--- config.mk ---
export PLATFORM = ihp-sg13g2
export DESIGN_NAME = router_rx_controller_flat
export DESIGN_NICKNAME = d
export VERILOG_FILES = /design/src/rtl/router_rx_if.sv /design/src/rtl/router_rx_controller.sv /design/src/flat_wrapper.sv
export SDC_FILE = /design/constraint.sdc
export NUM_CORES = 1
export LEC_CHECK = 0
export BUFFER_PORTS_ARGS = -buffer_cell sg13g2_buf_2
export CAP_MARGIN = 20
export CORE_MARGIN = 25
export CORE_UTILIZATION = 40
export DETAILED_ROUTE_END_ITERATION = 8
export GPL_ROUTABILITY_DRIVEN = 0
export PLACE_DENSITY = 0.67
export SYNTH_ARGS = -nofsm -noshare
export SYNTH_HDL_FRONTEND = slang
export SYNTH_SLANG_ARGS = --single-unit
--- constraint.sdc ---
create_clock -name clk -period 1.2 [get_ports clk]
set_input_delay 0.3 -clock clk [delete_from_list [all_inputs] [get_ports clk]]
set_output_delay 0.3 -clock clk [all_outputs]
set_load 0.01 [all_outputs]
--- src/rtl/router_rx_if.sv ---
// Handshake and bus bundle between the router receive controller and its FIFOs, decap engine and arbiter.
// The master modport is the controller side; the slave modport is the surrounding datapath.
interface router_rx_if #(
  parameter int unsigned ADDR_WIDTH = 10
);
  logic                  rx_enable;
  logic                  empty_output_port_0;
  logic                  rd_output_port_0;
  logic                  start_decap_pkt;
  logic                  decap_done;
  logic [8:0]            header_pkt_recv;
  logic [ADDR_WIDTH-1:0] dst_addr_arbiter_recv;
  logic                  arbiter_write_req;
  logic                  arbiter_write_gnt;
  logic [ADDR_WIDTH-1:0] arbiter_dst_addr;
  logic                  we_output_port_0;
  logic                  we_output_port_1;
  logic                  full_output_port_1;
  logic [8:0]            header_fwd_o;
  logic [1:0]            control_crossbar;
  logic                  rx_done;
  logic                  rx_drop;

  modport master (
    input  rx_enable,
    input  empty_output_port_0,
    output rd_output_port_0,
    output start_decap_pkt,
    input  decap_done,
    input  header_pkt_recv,
    input  dst_addr_arbiter_recv,
    output arbiter_write_req,
    input  arbiter_write_gnt,
    output arbiter_dst_addr,
    output we_output_port_0,
    output we_output_port_1,
    input  full_output_port_1,
    output header_fwd_o,
    output control_crossbar,
    output rx_done,
    output rx_drop
  );

  modport slave (
    output rx_enable,
    output empty_output_port_0,
    input  rd_output_port_0,
    input  start_decap_pkt,
    output decap_done,
    output header_pkt_recv,
    output dst_addr_arbiter_recv,
    input  arbiter_write_req,
    output arbiter_write_gnt,
    input  arbiter_dst_addr,
    input  we_output_port_0,
    input  we_output_port_1,
    output full_output_port_1,
    input  header_fwd_o,
    input  control_crossbar,
    input  rx_done,
    input  rx_drop
  );
endinterface

--- src/rtl/router_rx_controller.sv ---
// Receive-side packet controller: starts decap, classifies by destination/TTL and steers each
// payload beat to local memory, the forward port, or the bit bucket.
module router_rx_controller #(
  parameter int unsigned                     AURORA_DATA_WIDTH      = 64,
  parameter int unsigned                     ADDR_WIDTH             = 10,
  parameter int unsigned                     NUMBER_PACKET          = 19,
  parameter int unsigned                     RECOGNIZE_ROUTER_WIDTH = 2,
  parameter logic [RECOGNIZE_ROUTER_WIDTH-1:0] ROUTER_ID            = '0
) (
  input  logic          clk,
  input  logic          rst,
  router_rx_if.master   bus
);

  localparam int unsigned CNT_W     = (NUMBER_PACKET > 1) ? $clog2(NUMBER_PACKET) : 1;
  localparam logic [CNT_W-1:0] LAST_BEAT = CNT_W'(NUMBER_PACKET - 1);

  localparam logic [1:0] XBAR_IDLE  = 2'b00;
  localparam logic [1:0] XBAR_LOCAL = 2'b01;
  localparam logic [1:0] XBAR_FWD   = 2'b10;
  localparam logic [1:0] XBAR_DROP  = 2'b11;

  // Payload beats are carried outside this block; only a degenerate width is rejected here.
  if (AURORA_DATA_WIDTH == 0 || NUMBER_PACKET == 0) begin : g_bad_cfg
    $error("router_rx_controller: AURORA_DATA_WIDTH and NUMBER_PACKET must be non-zero");
  end

  typedef struct packed {
    logic [1:0] ttl;
    logic [1:0] dst;
    logic [1:0] src;
    logic [2:0] rsvd;
  } hdr_t;

  typedef enum logic [3:0] {
    S_IDLE,
    S_START_DECAP,
    S_WAIT_DECAP,
    S_CLASSIFY,
    S_WRITE_ARB,
    S_XFER_LOCAL,
    S_XFER_FWD,
    S_XFER_DROP,
    S_DONE
  } state_t;

  state_t                state_q, state_d;
  logic [CNT_W-1:0]      beat_q, beat_d;
  hdr_t                  hdr_q, hdr_d;
  logic [ADDR_WIDTH-1:0] addr_q, addr_d;
  logic [8:0]            hdr_fwd_q, hdr_fwd_d;
  logic [1:0]            xbar_q, xbar_d;
  logic                  start_q, start_d;
  logic                  req_q, req_d;
  logic                  done_q, done_d;
  logic                  drop_q, drop_d;

  logic                  xfer_c;
  logic                  rd_c;
  logic                  we0_c;
  logic                  we1_c;
  logic [1:0]            ttl_dec_c;

  assign ttl_dec_c = hdr_q.ttl - 2'd1;

  // Next-state, datapath latches and same-cycle transfer strobes.
  always_comb begin
    state_d   = state_q;
    beat_d    = beat_q;
    hdr_d     = hdr_q;
    addr_d    = addr_q;
    hdr_fwd_d = hdr_fwd_q;
    xbar_d    = xbar_q;
    start_d   = 1'b0;
    req_d     = 1'b0;
    done_d    = 1'b0;
    drop_d    = 1'b0;
    xfer_c    = 1'b0;
    rd_c      = 1'b0;
    we0_c     = 1'b0;
    we1_c     = 1'b0;

    unique case (state_q)
      S_IDLE: begin
        if (bus.rx_enable && !bus.empty_output_port_0) state_d = S_START_DECAP;
      end
      S_START_DECAP: state_d = S_WAIT_DECAP;
      S_WAIT_DECAP: begin
        if (bus.decap_done) begin
          hdr_d   = hdr_t'(bus.header_pkt_recv);
          addr_d  = bus.dst_addr_arbiter_recv;
          state_d = S_CLASSIFY;
        end
      end
      S_CLASSIFY: begin
        // Local delivery wins even when TTL has expired.
        if (hdr_q.dst == 2'(ROUTER_ID)) begin
          state_d = S_WRITE_ARB;
        end else if (hdr_q.ttl == 2'd0) begin
          state_d = S_XFER_DROP;
        end else begin
          state_d   = S_XFER_FWD;
          hdr_fwd_d = {ttl_dec_c, hdr_q.dst, hdr_q.src, hdr_q.rsvd};
        end
      end
      S_WRITE_ARB: begin
        if (bus.arbiter_write_gnt) state_d = S_XFER_LOCAL;
      end
      S_XFER_LOCAL: begin
        xfer_c = !bus.empty_output_port_0;
        rd_c   = xfer_c;
        we0_c  = xfer_c;
      end
      S_XFER_FWD: begin
        xfer_c = !bus.empty_output_port_0 && !bus.full_output_port_1;
        rd_c   = xfer_c;
        we1_c  = xfer_c;
      end
      S_XFER_DROP: begin
        xfer_c = !bus.empty_output_port_0;
        rd_c   = xfer_c;
      end
      S_DONE:  state_d = S_IDLE;
      default: state_d = S_IDLE;
    endcase

    if (xfer_c) begin
      if (beat_q == LAST_BEAT) begin
        beat_d  = '0;
        state_d = S_DONE;
      end else begin
        beat_d = beat_q + CNT_W'(1);
      end
    end

    // Registered outputs are decoded from the state being entered.
    start_d = (state_d == S_START_DECAP);
    req_d   = (state_d == S_WRITE_ARB);
    done_d  = (state_d == S_DONE) && (state_q == S_XFER_LOCAL || state_q == S_XFER_FWD);
    drop_d  = (state_d == S_DONE) && (state_q == S_XFER_DROP);

    unique case (state_d)
      S_XFER_LOCAL:   xbar_d = XBAR_LOCAL;
      S_XFER_FWD:     xbar_d = XBAR_FWD;
      S_XFER_DROP:    xbar_d = XBAR_DROP;
      S_IDLE, S_DONE: xbar_d = XBAR_IDLE;
      default:        xbar_d = xbar_q;
    endcase
  end

  always_ff @(posedge clk) begin
    if (rst) begin
      state_q   <= S_IDLE;
      beat_q    <= '0;
      hdr_q     <= '0;
      addr_q    <= '0;
      hdr_fwd_q <= '0;
      xbar_q    <= XBAR_IDLE;
      start_q   <= 1'b0;
      req_q     <= 1'b0;
      done_q    <= 1'b0;
      drop_q    <= 1'b0;
    end else begin
      state_q   <= state_d;
      beat_q    <= beat_d;
      hdr_q     <= hdr_d;
      addr_q    <= addr_d;
      hdr_fwd_q <= hdr_fwd_d;
      xbar_q    <= xbar_d;
      start_q   <= start_d;
      req_q     <= req_d;
      done_q    <= done_d;
      drop_q    <= drop_d;
    end
  end

  assign bus.rd_output_port_0  = rd_c;
  assign bus.we_output_port_0  = we0_c;
  assign bus.we_output_port_1  = we1_c;
  assign bus.start_decap_pkt   = start_q;
  assign bus.arbiter_write_req = req_q;
  assign bus.arbiter_dst_addr  = addr_q;
  assign bus.header_fwd_o      = hdr_fwd_q;
  assign bus.control_crossbar  = xbar_q;
  assign bus.rx_done           = done_q;
  assign bus.rx_drop           = drop_q;

endmodule

--- src/flat_wrapper.sv ---
// flat-port wrapper written by rule: the top's interface ports become plain ports
module router_rx_controller_flat 
#(
  parameter int unsigned                     AURORA_DATA_WIDTH      = 64,
  parameter int unsigned                     ADDR_WIDTH             = 10,
  parameter int unsigned                     NUMBER_PACKET          = 19,
  parameter int unsigned                     RECOGNIZE_ROUTER_WIDTH = 2,
  parameter logic [RECOGNIZE_ROUTER_WIDTH-1:0] ROUTER_ID            = '0
)
  (clk, rst, bus_rx_enable, bus_empty_output_port_0, bus_rd_output_port_0, bus_start_decap_pkt, bus_decap_done, bus_header_pkt_recv, bus_dst_addr_arbiter_recv, bus_arbiter_write_req, bus_arbiter_write_gnt, bus_arbiter_dst_addr, bus_we_output_port_0, bus_we_output_port_1, bus_full_output_port_1, bus_header_fwd_o, bus_control_crossbar, bus_rx_done, bus_rx_drop);
  router_rx_if #(.ADDR_WIDTH(ADDR_WIDTH)) bus_i ();
  input  logic clk;
  input  logic rst;
  input wire logic [$bits(bus_i.rx_enable)-1:0] bus_rx_enable;
  input wire logic [$bits(bus_i.empty_output_port_0)-1:0] bus_empty_output_port_0;
  output wire logic [$bits(bus_i.rd_output_port_0)-1:0] bus_rd_output_port_0;
  output wire logic [$bits(bus_i.start_decap_pkt)-1:0] bus_start_decap_pkt;
  input wire logic [$bits(bus_i.decap_done)-1:0] bus_decap_done;
  input wire logic [$bits(bus_i.header_pkt_recv)-1:0] bus_header_pkt_recv;
  input wire logic [$bits(bus_i.dst_addr_arbiter_recv)-1:0] bus_dst_addr_arbiter_recv;
  output wire logic [$bits(bus_i.arbiter_write_req)-1:0] bus_arbiter_write_req;
  input wire logic [$bits(bus_i.arbiter_write_gnt)-1:0] bus_arbiter_write_gnt;
  output wire logic [$bits(bus_i.arbiter_dst_addr)-1:0] bus_arbiter_dst_addr;
  output wire logic [$bits(bus_i.we_output_port_0)-1:0] bus_we_output_port_0;
  output wire logic [$bits(bus_i.we_output_port_1)-1:0] bus_we_output_port_1;
  input wire logic [$bits(bus_i.full_output_port_1)-1:0] bus_full_output_port_1;
  output wire logic [$bits(bus_i.header_fwd_o)-1:0] bus_header_fwd_o;
  output wire logic [$bits(bus_i.control_crossbar)-1:0] bus_control_crossbar;
  output wire logic [$bits(bus_i.rx_done)-1:0] bus_rx_done;
  output wire logic [$bits(bus_i.rx_drop)-1:0] bus_rx_drop;
  assign bus_i.rx_enable = bus_rx_enable;
  assign bus_i.empty_output_port_0 = bus_empty_output_port_0;
  assign bus_rd_output_port_0 = bus_i.rd_output_port_0;
  assign bus_start_decap_pkt = bus_i.start_decap_pkt;
  assign bus_i.decap_done = bus_decap_done;
  assign bus_i.header_pkt_recv = bus_header_pkt_recv;
  assign bus_i.dst_addr_arbiter_recv = bus_dst_addr_arbiter_recv;
  assign bus_arbiter_write_req = bus_i.arbiter_write_req;
  assign bus_i.arbiter_write_gnt = bus_arbiter_write_gnt;
  assign bus_arbiter_dst_addr = bus_i.arbiter_dst_addr;
  assign bus_we_output_port_0 = bus_i.we_output_port_0;
  assign bus_we_output_port_1 = bus_i.we_output_port_1;
  assign bus_i.full_output_port_1 = bus_full_output_port_1;
  assign bus_header_fwd_o = bus_i.header_fwd_o;
  assign bus_control_crossbar = bus_i.control_crossbar;
  assign bus_rx_done = bus_i.rx_done;
  assign bus_rx_drop = bus_i.rx_drop;
  router_rx_controller #(.AURORA_DATA_WIDTH(AURORA_DATA_WIDTH), .ADDR_WIDTH(ADDR_WIDTH), .NUMBER_PACKET(NUMBER_PACKET), .RECOGNIZE_ROUTER_WIDTH(RECOGNIZE_ROUTER_WIDTH), .ROUTER_ID(ROUTER_ID)) u_core (.clk(clk), .rst(rst), .bus(bus_i));
endmodule
==> results of run 1 <==
## placed cells by master, fill, tap and decap left out, drive strengths merged, types with 4 or more instances in the layout
cell / n
a21oi: 31
and2: 5
buf: 85
dfrbpq: 43
inv: 12
nand2: 55
nand2b: 6
nor2: 15
nor3: 7
nor4: 6
or2: 5
or3: 4
tiehi: 43
## tightest hold or removal path: stages
cell and delay (ns):
buf_2 0.06, nand2_1 0.03, a21oi_1 0.05
## flip-flops by register name, summed over array words and instances, names as in the netlist
register	cells
u_core.bus.control_crossbar	2
u_core.bus.arbiter_write_req	1
u_core.hdr_q	9
u_core.state_q	4
u_core.bus.rx_done	1
u_core.bus.rx_drop	1
u_core.bus.start_decap_pkt	1
u_core.bus.arbiter_dst_addr	10
u_core.bus.header_fwd_o	9
u_core.beat_q	5
## stage by stage
step,TNS (ns),worst slack (ns)
finish,0,0.0361
global route,-0.0238,-0.0121
CTS,0,0.0275
detailed placement,0,0.0409
global placement,0,0.0426
floorplan,0,0.178
## cell families after synthesis
family,synth area share
buf+inv,0.0594
mux,0.00468
xor+xnor,0.0150
flops,0.543
compound gates,0.114
simple gates,0.263
other cells,0.00187
## power by group through the flow
stage          logic, mW  clock network (mW)  registers, mW
2_1_floorplan      0.131                   0           2.01
3_3_place_gp       0.183                   0           2.01
3_5_place_dp       0.185                   0           2.01
4_1_cts            0.187               0.631           1.98
5_1_grt            0.215               0.694           1.98
6_report           0.195               0.610           1.98
## metal layers
metal / GRT usage / routed length, µm / vias to the layer above
Metal1: - / - / 956
Metal2: 0.109 / 3710 / 721
Metal3: 0.0761 / 3330 / 18
Metal4: 0 / 119 / 0
Metal5: 0 / 0 / -
## how the worst max path moves through the flow
stage	to	slack (ns)	startpoint
after global placement	u_core.bus.control_crossbar[1]	0.04	bus_empty_output_port_0
after CTS	bus_we_output_port_1	0.03	u_core.state_q[2]
after global routing	bus_we_output_port_1	-0.01	u_core.state_q[2]
after detailed placement	u_core.bus.arbiter_write_req	0.04	bus_full_output_port_1
final	u_core.bus.control_crossbar[1]	0.04	u_core.state_q[2]
after floorplan	u_core.bus.arbiter_write_req	0.18	bus_full_output_port_1
## layout make-up
type                       instances  area share
timing repair buffer              76       0.146
inverter                           7     0.00817
tie                               43      0.0639
sequential                        43       0.432
multi-input combinational        156       0.317
clock buffer                       9      0.0267
clock inverter                     5     0.00557
## timing repair
item                                    4_1_cts  5_1_grt
pin swaps                                     1        5
setup buffers                                 2        4
cloned                                        0        0
hold buffers                                  0        0
gates resized for setup                       3        6
endpoints found under the hold margin         0        0
endpoints found under the setup margin        3       12
==> metrics.md, run 1 <==
| Metric | Value |
|---|---|
| Area taken by multi-input logic gates | 1550 µm² |
| Number of antenna violations at the first check in global routing | 0 |
| Count of standard-cell rows | 25 |
| Tot GR Track Use | 0.0455 |
| Leading cell type by number of instances after synthesis | nand2_1 |
| Post-route ant nets | 0 |
| Std-Cell Core Area | 9250 µm² |
| Ratio of cells with drive above 1 in the final layout | 0.316 |
| P_int | 2.35 mW |
| Buffer levels on the longest clock path | 2 |
| Clock tree from TritonCTS | done |
| Top-level port count | 54 |
| Max Slew Vio Count | 0 |
| Die span in x | 149 µm |
| Instance count on the critical path | 7 |
| Mapped Area | 3880 µm² |
| Overall overflow remaining after global route | 0 |
| Destination of the worst hold path | u_core.hdr_q[8] |
| Fraction of the yosys area taken by sequential cells | 0.543 |
| CP cell instances | buf_2, or2_1, nor4_2, buf_1, nor3_1, o21ai_1, a221oi_1 |
| Cell types occupying the most area after synthesis | dfrbpq_1, nand2_1, a21oi_1, a21oi_2, nand2_2 |
| Sequential Power Share | 0.711 |
| Maximum number of pins on one net before global-route repair | 9 |
| Worst supply voltage drop on vdd | 8.44 mV |
| Relative max-transition margin | 0.923 |
| Synth-to-Final Area Change | 25.9% |
| # Taps | 0 |
| Post-detailed-route DRC marker count | 0 |
| Buffering stage count on the worst path with inverters included | 2 |
| Pwr/cell area | 571 nW/µm² |
| Data required time at the worst endpoint | 1.30 ns |
| I/O Buffers | 53 |
| Library cell with the largest summed area after synthesis | dfrbpq_1 |
| Power after layout | 2.79 mW |
| Via count of the first global-routing pass | 1735 |
| Worst-Margin Slew | 0.194 ns |
| Number of warnings reported in the yosys synthesis log | 1 |
| Finished Core Util | 0.528 |
| Cell Count, Final, Fillers Out | 339 |
| Switching part of the total | 0.159 |
| Number of setup violations in the final report | 0 |
| Depth of the worst register-to-register path | 7 |
| Vias post-DR | 1695 |
| DIE HEIGHT | 149 µm |
| Dpl cell area | 4650 µm² |
| Max H-tree Level | 3 |
| Final standard cell area without fillers | 4880 µm² |
| Gate count of the mapped netlist | 220 |
| Result of the run | complete, no violations |
| DR iter-0 viols | 65 |
| R2R setup slack | 0.04 ns |
| Flop and latch count out of synthesis | 43 |
| Type of the worst setup path | flop to flop |
| Number of buffers created by CTS | 9 |
| Kind of end point of the critical path | flop |
| Setup repair after global routing missed its margin | true |
| Area of all sequential standard cells | 2110 µm² |
| Antenna cell count | 0 |
| Clock network latency to the later pin of the worst-skew pair | 0.23 ns |
| Number of fill cells | 536 |
| Time the worst path needs with I/O delays and setup | 1.16 ns |
| Portion of total power attributed to the clock network | 0.219 |
| Per-cell routed wire length | 21.1 µm |
| Area of the die | 22100 µm² |
| Worst-path maximum fanout | 5 |
| Worst hold margin | 0.230 ns |
| Fraction of post-synthesis cell area in the top cell type by area | 0.543 |
| Clk root buf | buf_4 |
| FF-to-FF Start | u_core.state_q[2] |
| First-pass GRT wire length | 10800 µm |
| CP Data Arrival Time | 1.26 ns |
| Register clock-pin slew on the reported worst setup and hold paths | 0.05 ns |
| Max Fclk | 859 MHz |
| Number of max-cap violations | 0 |
| Cell family with most CP delay | simple AND/OR/NAND/NOR gates |
| Share of the cycle needed by the critical path after routing | 0.970 |
| Startpoint of the tightest hold check path | bus_header_pkt_recv[8] |
| Count of nets after finishing | 362 |
| Placed wire-length estimate after detailed placement | 5730 µm |
| Slowest cell on the critical path | dfrbpq_2 |
| Post-Synthesis Mean Instance Area | 17.6 µm² |
| Worst setup SP type | flop |
| Via/cell ratio | 5.00 |
| Total count of hold-check failures in the final report | 0 |
| P_leak | 294 nW |
| Ranking of synthesized cells by instance count | nand2_1, dfrbpq_1, a21oi_1, nor2_1, nand2_2 |
| Total number of clock tree sinks | 43 |
| Reported net switching power | 0.444 mW |
| Number of distinct library cells after synthesis | 35 |
| Worst Hold Path Cells | 3 |
| Initial Utilization | 0.419 |
| Max-fanout violation count | 0 |
| Worst min-delay path category | input pin to flop |
| Max incr delay on CP | 0.19 ns |
| Clock Skew | 0.00727 ns |
| Dominant register cell in the synthesized netlist | dfrbpq_1 |
| Gate power share | 0.070 |
| End of the worst register-to-register path | u_core.bus.control_crossbar[1] |
| Number of detailed-route iterations in the first pass | 4 |
| Total Routed Length | 7160 µm |
| Count of placed standard cells including taps | 319 |
Note: power is estimated with default switching activity, not from simulation.
==> inputs of run 2 (changes only) <==
--- a/config.mk
+++ b/config.mk
@@ -7,6 +7,7 @@
 export LEC_CHECK = 0
 export BUFFER_PORTS_ARGS = -buffer_cell sg13g2_buf_2
 export CAP_MARGIN = 20
+export CORE_ASPECT_RATIO = 0.9
 export CORE_MARGIN = 25
 export CORE_UTILIZATION = 40
 export DETAILED_ROUTE_END_ITERATION = 8
==> constraint.sdc (replaced) <==
create_clock -name clk -period 1.1 [get_ports clk]
set_input_delay 0.275 -clock clk [delete_from_list [all_inputs] [get_ports clk]]
set_output_delay 0.275 -clock clk [all_outputs]
set_load 0.01 [all_outputs]
==> metrics.md, run 2 (synthesis results as in run 1) <==
| Metric | Value |
|---|---|
| Result of the run | complete, but fails checks (was complete, no violations) |
| Failing checks | negative setup slack |
| Startpoint of the tightest hold check path | bus_dst_addr_arbiter_recv[2] (was bus_header_pkt_recv[8]) |
| Area taken by multi-input logic gates | 1570 µm² (was 1550 µm²) |
| Max-fanout violation count | 0 (unchanged) |
| Kind of end point of the critical path | output pin (was flop) |
| Worst Setup Slack, final | -0.0401 ns (was 0.0361 ns) |
| Number of detailed-route iterations in the first pass | 4 (unchanged) |
| Tot GR Track Use | 0.0484 (was 0.0455) |
| Overall overflow remaining after global route | 0 (unchanged) |
| FF-to-FF Start | u_core.state_q[1] (was u_core.state_q[2]) |
| Via/cell ratio | 4.89 (was 5.00) |
| Total Routed Length | 7640 µm (was 7160 µm) |
| Clock Skew | 0.00498 ns (was 0.00727 ns) |
| Worst-Margin Slew | 0.191 ns (was 0.194 ns) |
| DR iter-0 viols | 92 (was 65) |
| Area of the die | 22100 µm² (about the same) |
| Max Slew Vio Count | 0 (unchanged) |
| Std-Cell Core Area | 9360 µm² (was 9250 µm²) |
| Launch point of the critical path | u_core.state_q[1] (was u_core.state_q[2]) |
| Number of antenna violations at the first check in global routing | 0 (unchanged) |
| Metal3 WL post-DR | 3330 µm (about the same) |
| Slowest cell on the critical path | dfrbpq_2 (unchanged) |
| Vias post-DR | 1805 (was 1695) |
| Commonest non-fill, non-tap cells in the layout | buf_2, nand2_1, tiehi (unchanged) |
| Type of the worst setup path | flop to output pin (was flop to flop) |
| P_leak | 286 nW (was 294 nW) |
| Total number of clock tree sinks | 43 (unchanged) |
| Per-cell routed wire length | 20.7 µm (was 21.1 µm) |
| # Taps | 0 (unchanged) |
| Top-level port count | 54 (unchanged) |
| Number of setup violations in the final report | 3 (was 0) |
| Post-route ant nets | 0 (unchanged) |
| Worst min-delay path category | input pin to flop (unchanged) |
| Maximum number of pins on one net before global-route repair | 9 (unchanged) |
| Wire length on Metal2 | 4230 µm (was 3710 µm) |
| Worst-path maximum fanout | 2 (was 5) |
| Register clock-pin slew on the reported worst setup and hold paths | 0.05 ns (about the same) |
| Count of nets after finishing | 392 (was 362) |
| Setup repair after global routing missed its margin | true (unchanged) |
| Flip-flop count of the largest register after layout | 10 (unchanged) |
| Share of the cycle needed by the critical path after routing | 1.04 |
| Buffering stage count on the worst path with inverters included | 3 (was 2) |
| Buffer levels on the longest clock path | 2 (unchanged) |
| Worst setup SP type | flop (unchanged) |
| Total count of hold-check failures in the final report | 0 (unchanged) |
| Ratio of cells with drive above 1 in the final layout | 0.331 (was 0.316) |
| First-pass GRT wire length | 11800 µm (was 10800 µm) |
| Number of buffers created by CTS | 9 (unchanged) |
| Max H-tree Level | 3 (unchanged) |
| Synth-to-Final Area Change | 33.9% (was 25.9%) |
| Most common cell after layout, fill and taps aside | buf_2 (unchanged) |
| Post-detailed-route DRC marker count | 0 (unchanged) |
| Antenna cell count | 0 (unchanged) |
| Number of fill cells | 526 (was 536) |
| CP cell instances | buf_2, a21o_1, buf_2, and2_2, buf_8 (was buf_2, or2_1, nor4_2, buf_1, nor3_1, o21ai_1, a221oi_1) |
| Time the worst path needs with I/O delays and setup | 1.14 ns |
| Number of max-cap violations | 0 (unchanged) |
| DIE HEIGHT | 143 µm (was 149 µm) |
| Worst supply voltage drop on vdd | 8.67 mV (was 8.44 mV) |
| Initial Utilization | 0.415 (was 0.419) |
| Clk root buf | buf_4 (unchanged) |
| Clock network latency to the later pin of the worst-skew pair | 0.23 ns (about the same) |
| Detail Route Metal4 WL | 79 µm (was 119 µm) |
| Max incr delay on CP | 0.19 ns (about the same) |
| Count of placed standard cells including taps | 340 (was 319) |
| Cell family with most CP delay | buffers and inverters (was simple AND/OR/NAND/NOR gates) |
| Power after layout | 3.09 mW (was 2.79 mW) |
| Relative max-transition margin | 0.924 (was 0.923) |
| Cell Count, Final, Fillers Out | 369 (was 339) |
| Area of all sequential standard cells | 2110 µm² (about the same) |
| I/O Buffers | 53 (unchanged) |
| Crit-path most repeated cell | buf_2 |
| Count of standard-cell rows | 24 (was 25) |
| Max Fclk | 877 MHz |
| Die span in x | 154 µm (was 149 µm) |
| Via count of the first global-routing pass | 1882 (was 1735) |
| Clock tree from TritonCTS | done (unchanged) |
| Pwr/cell area | 595 nW/µm² (was 571 nW/µm²) |
| CP Data Arrival Time | 0.87 ns (was 1.26 ns) |
| Data required time at the worst endpoint | 0.82 ns (was 1.30 ns) |
| Placed wire-length estimate after detailed placement | 6120 µm (was 5730 µm) |
-- run 2: where the power goes --
group          total [mW]  internal (mW)  switching [mW]
Sequential           2.16           2.15          0.0113
Combinational       0.259          0.124           0.134
Clock               0.672          0.314           0.357
Total                3.09           2.59           0.503
-- run 2: metrics by stage --
stage / setup TNS (ns) / hold slack (ns) / util / area, µm² / setup WS (ns)
3_3_place_gp: -0.00352 / 0.279 / 0.516 / 4830 / -0.00352
5_1_grt: -0.829 / 0.185 / 0.555 / 5200 / -0.123
4_1_cts: -0.130 / 0.199 / 0.543 / 5080 / -0.0828
6_report: -0.0658 / 0.208 / 0.555 / 5200 / -0.0401
2_1_floorplan: 0 / 0.273 / - / 4190 / 0.0954
3_5_place_dp: -0.0405 / 0.286 / 0.516 / 4830 / -0.0340
-- run 2: worst paths after layout --
check	slack, ns	cells after the start	to
max	-0.04	5	bus_rd_output_port_0
min reg2reg	0.30	2	u_core.bus.header_fwd_o[4]
min	0.21	3	u_core.bus.arbiter_dst_addr[2]
max reg2reg	0	7	u_core.bus.control_crossbar[1]
-- run 2: timing repair --
| item | in CTS | in global routing |
|---|---|---|
| setup endpoints to repair | 3 | 24 |
| setup buffers | 9 | 8 |
| endpoints found under the hold margin | 0 | 0 |
| resized for setup | 10 | 14 |
| hold buffers | 0 | 0 |
| pin swaps | 7 | 11 |
-- run 2: worst reg2reg max path, stage by stage, from the launching register on --
cell	delay, ns
dfrbpq_2	0.19
buf_1	0.11
nand2_2	0.09
buf_1	0.10
nor4_2	0.19
or3_1	0.15
buf_2	0.08
a221oi_1	0.07
-- run 2: metal layers --
metal / track usage / up-vias / part of all wire
Metal1: - / 1022 / -
Metal2: 0.125 / 768 / 0.55
Metal3: 0.0756 / 15 / 0.44
Metal4: 0 / 0 / 0.010
Metal5: 0 / - / 0
-- run 2: layout make-up --
class                   count  area share
flip-flops and latches     43       0.406
multi-input cells         156       0.303
repair buffers            106       0.192
tie cells                  43      0.0601
clock buffers               9      0.0251
inverters                   7     0.00838
clock inverters             5     0.00524
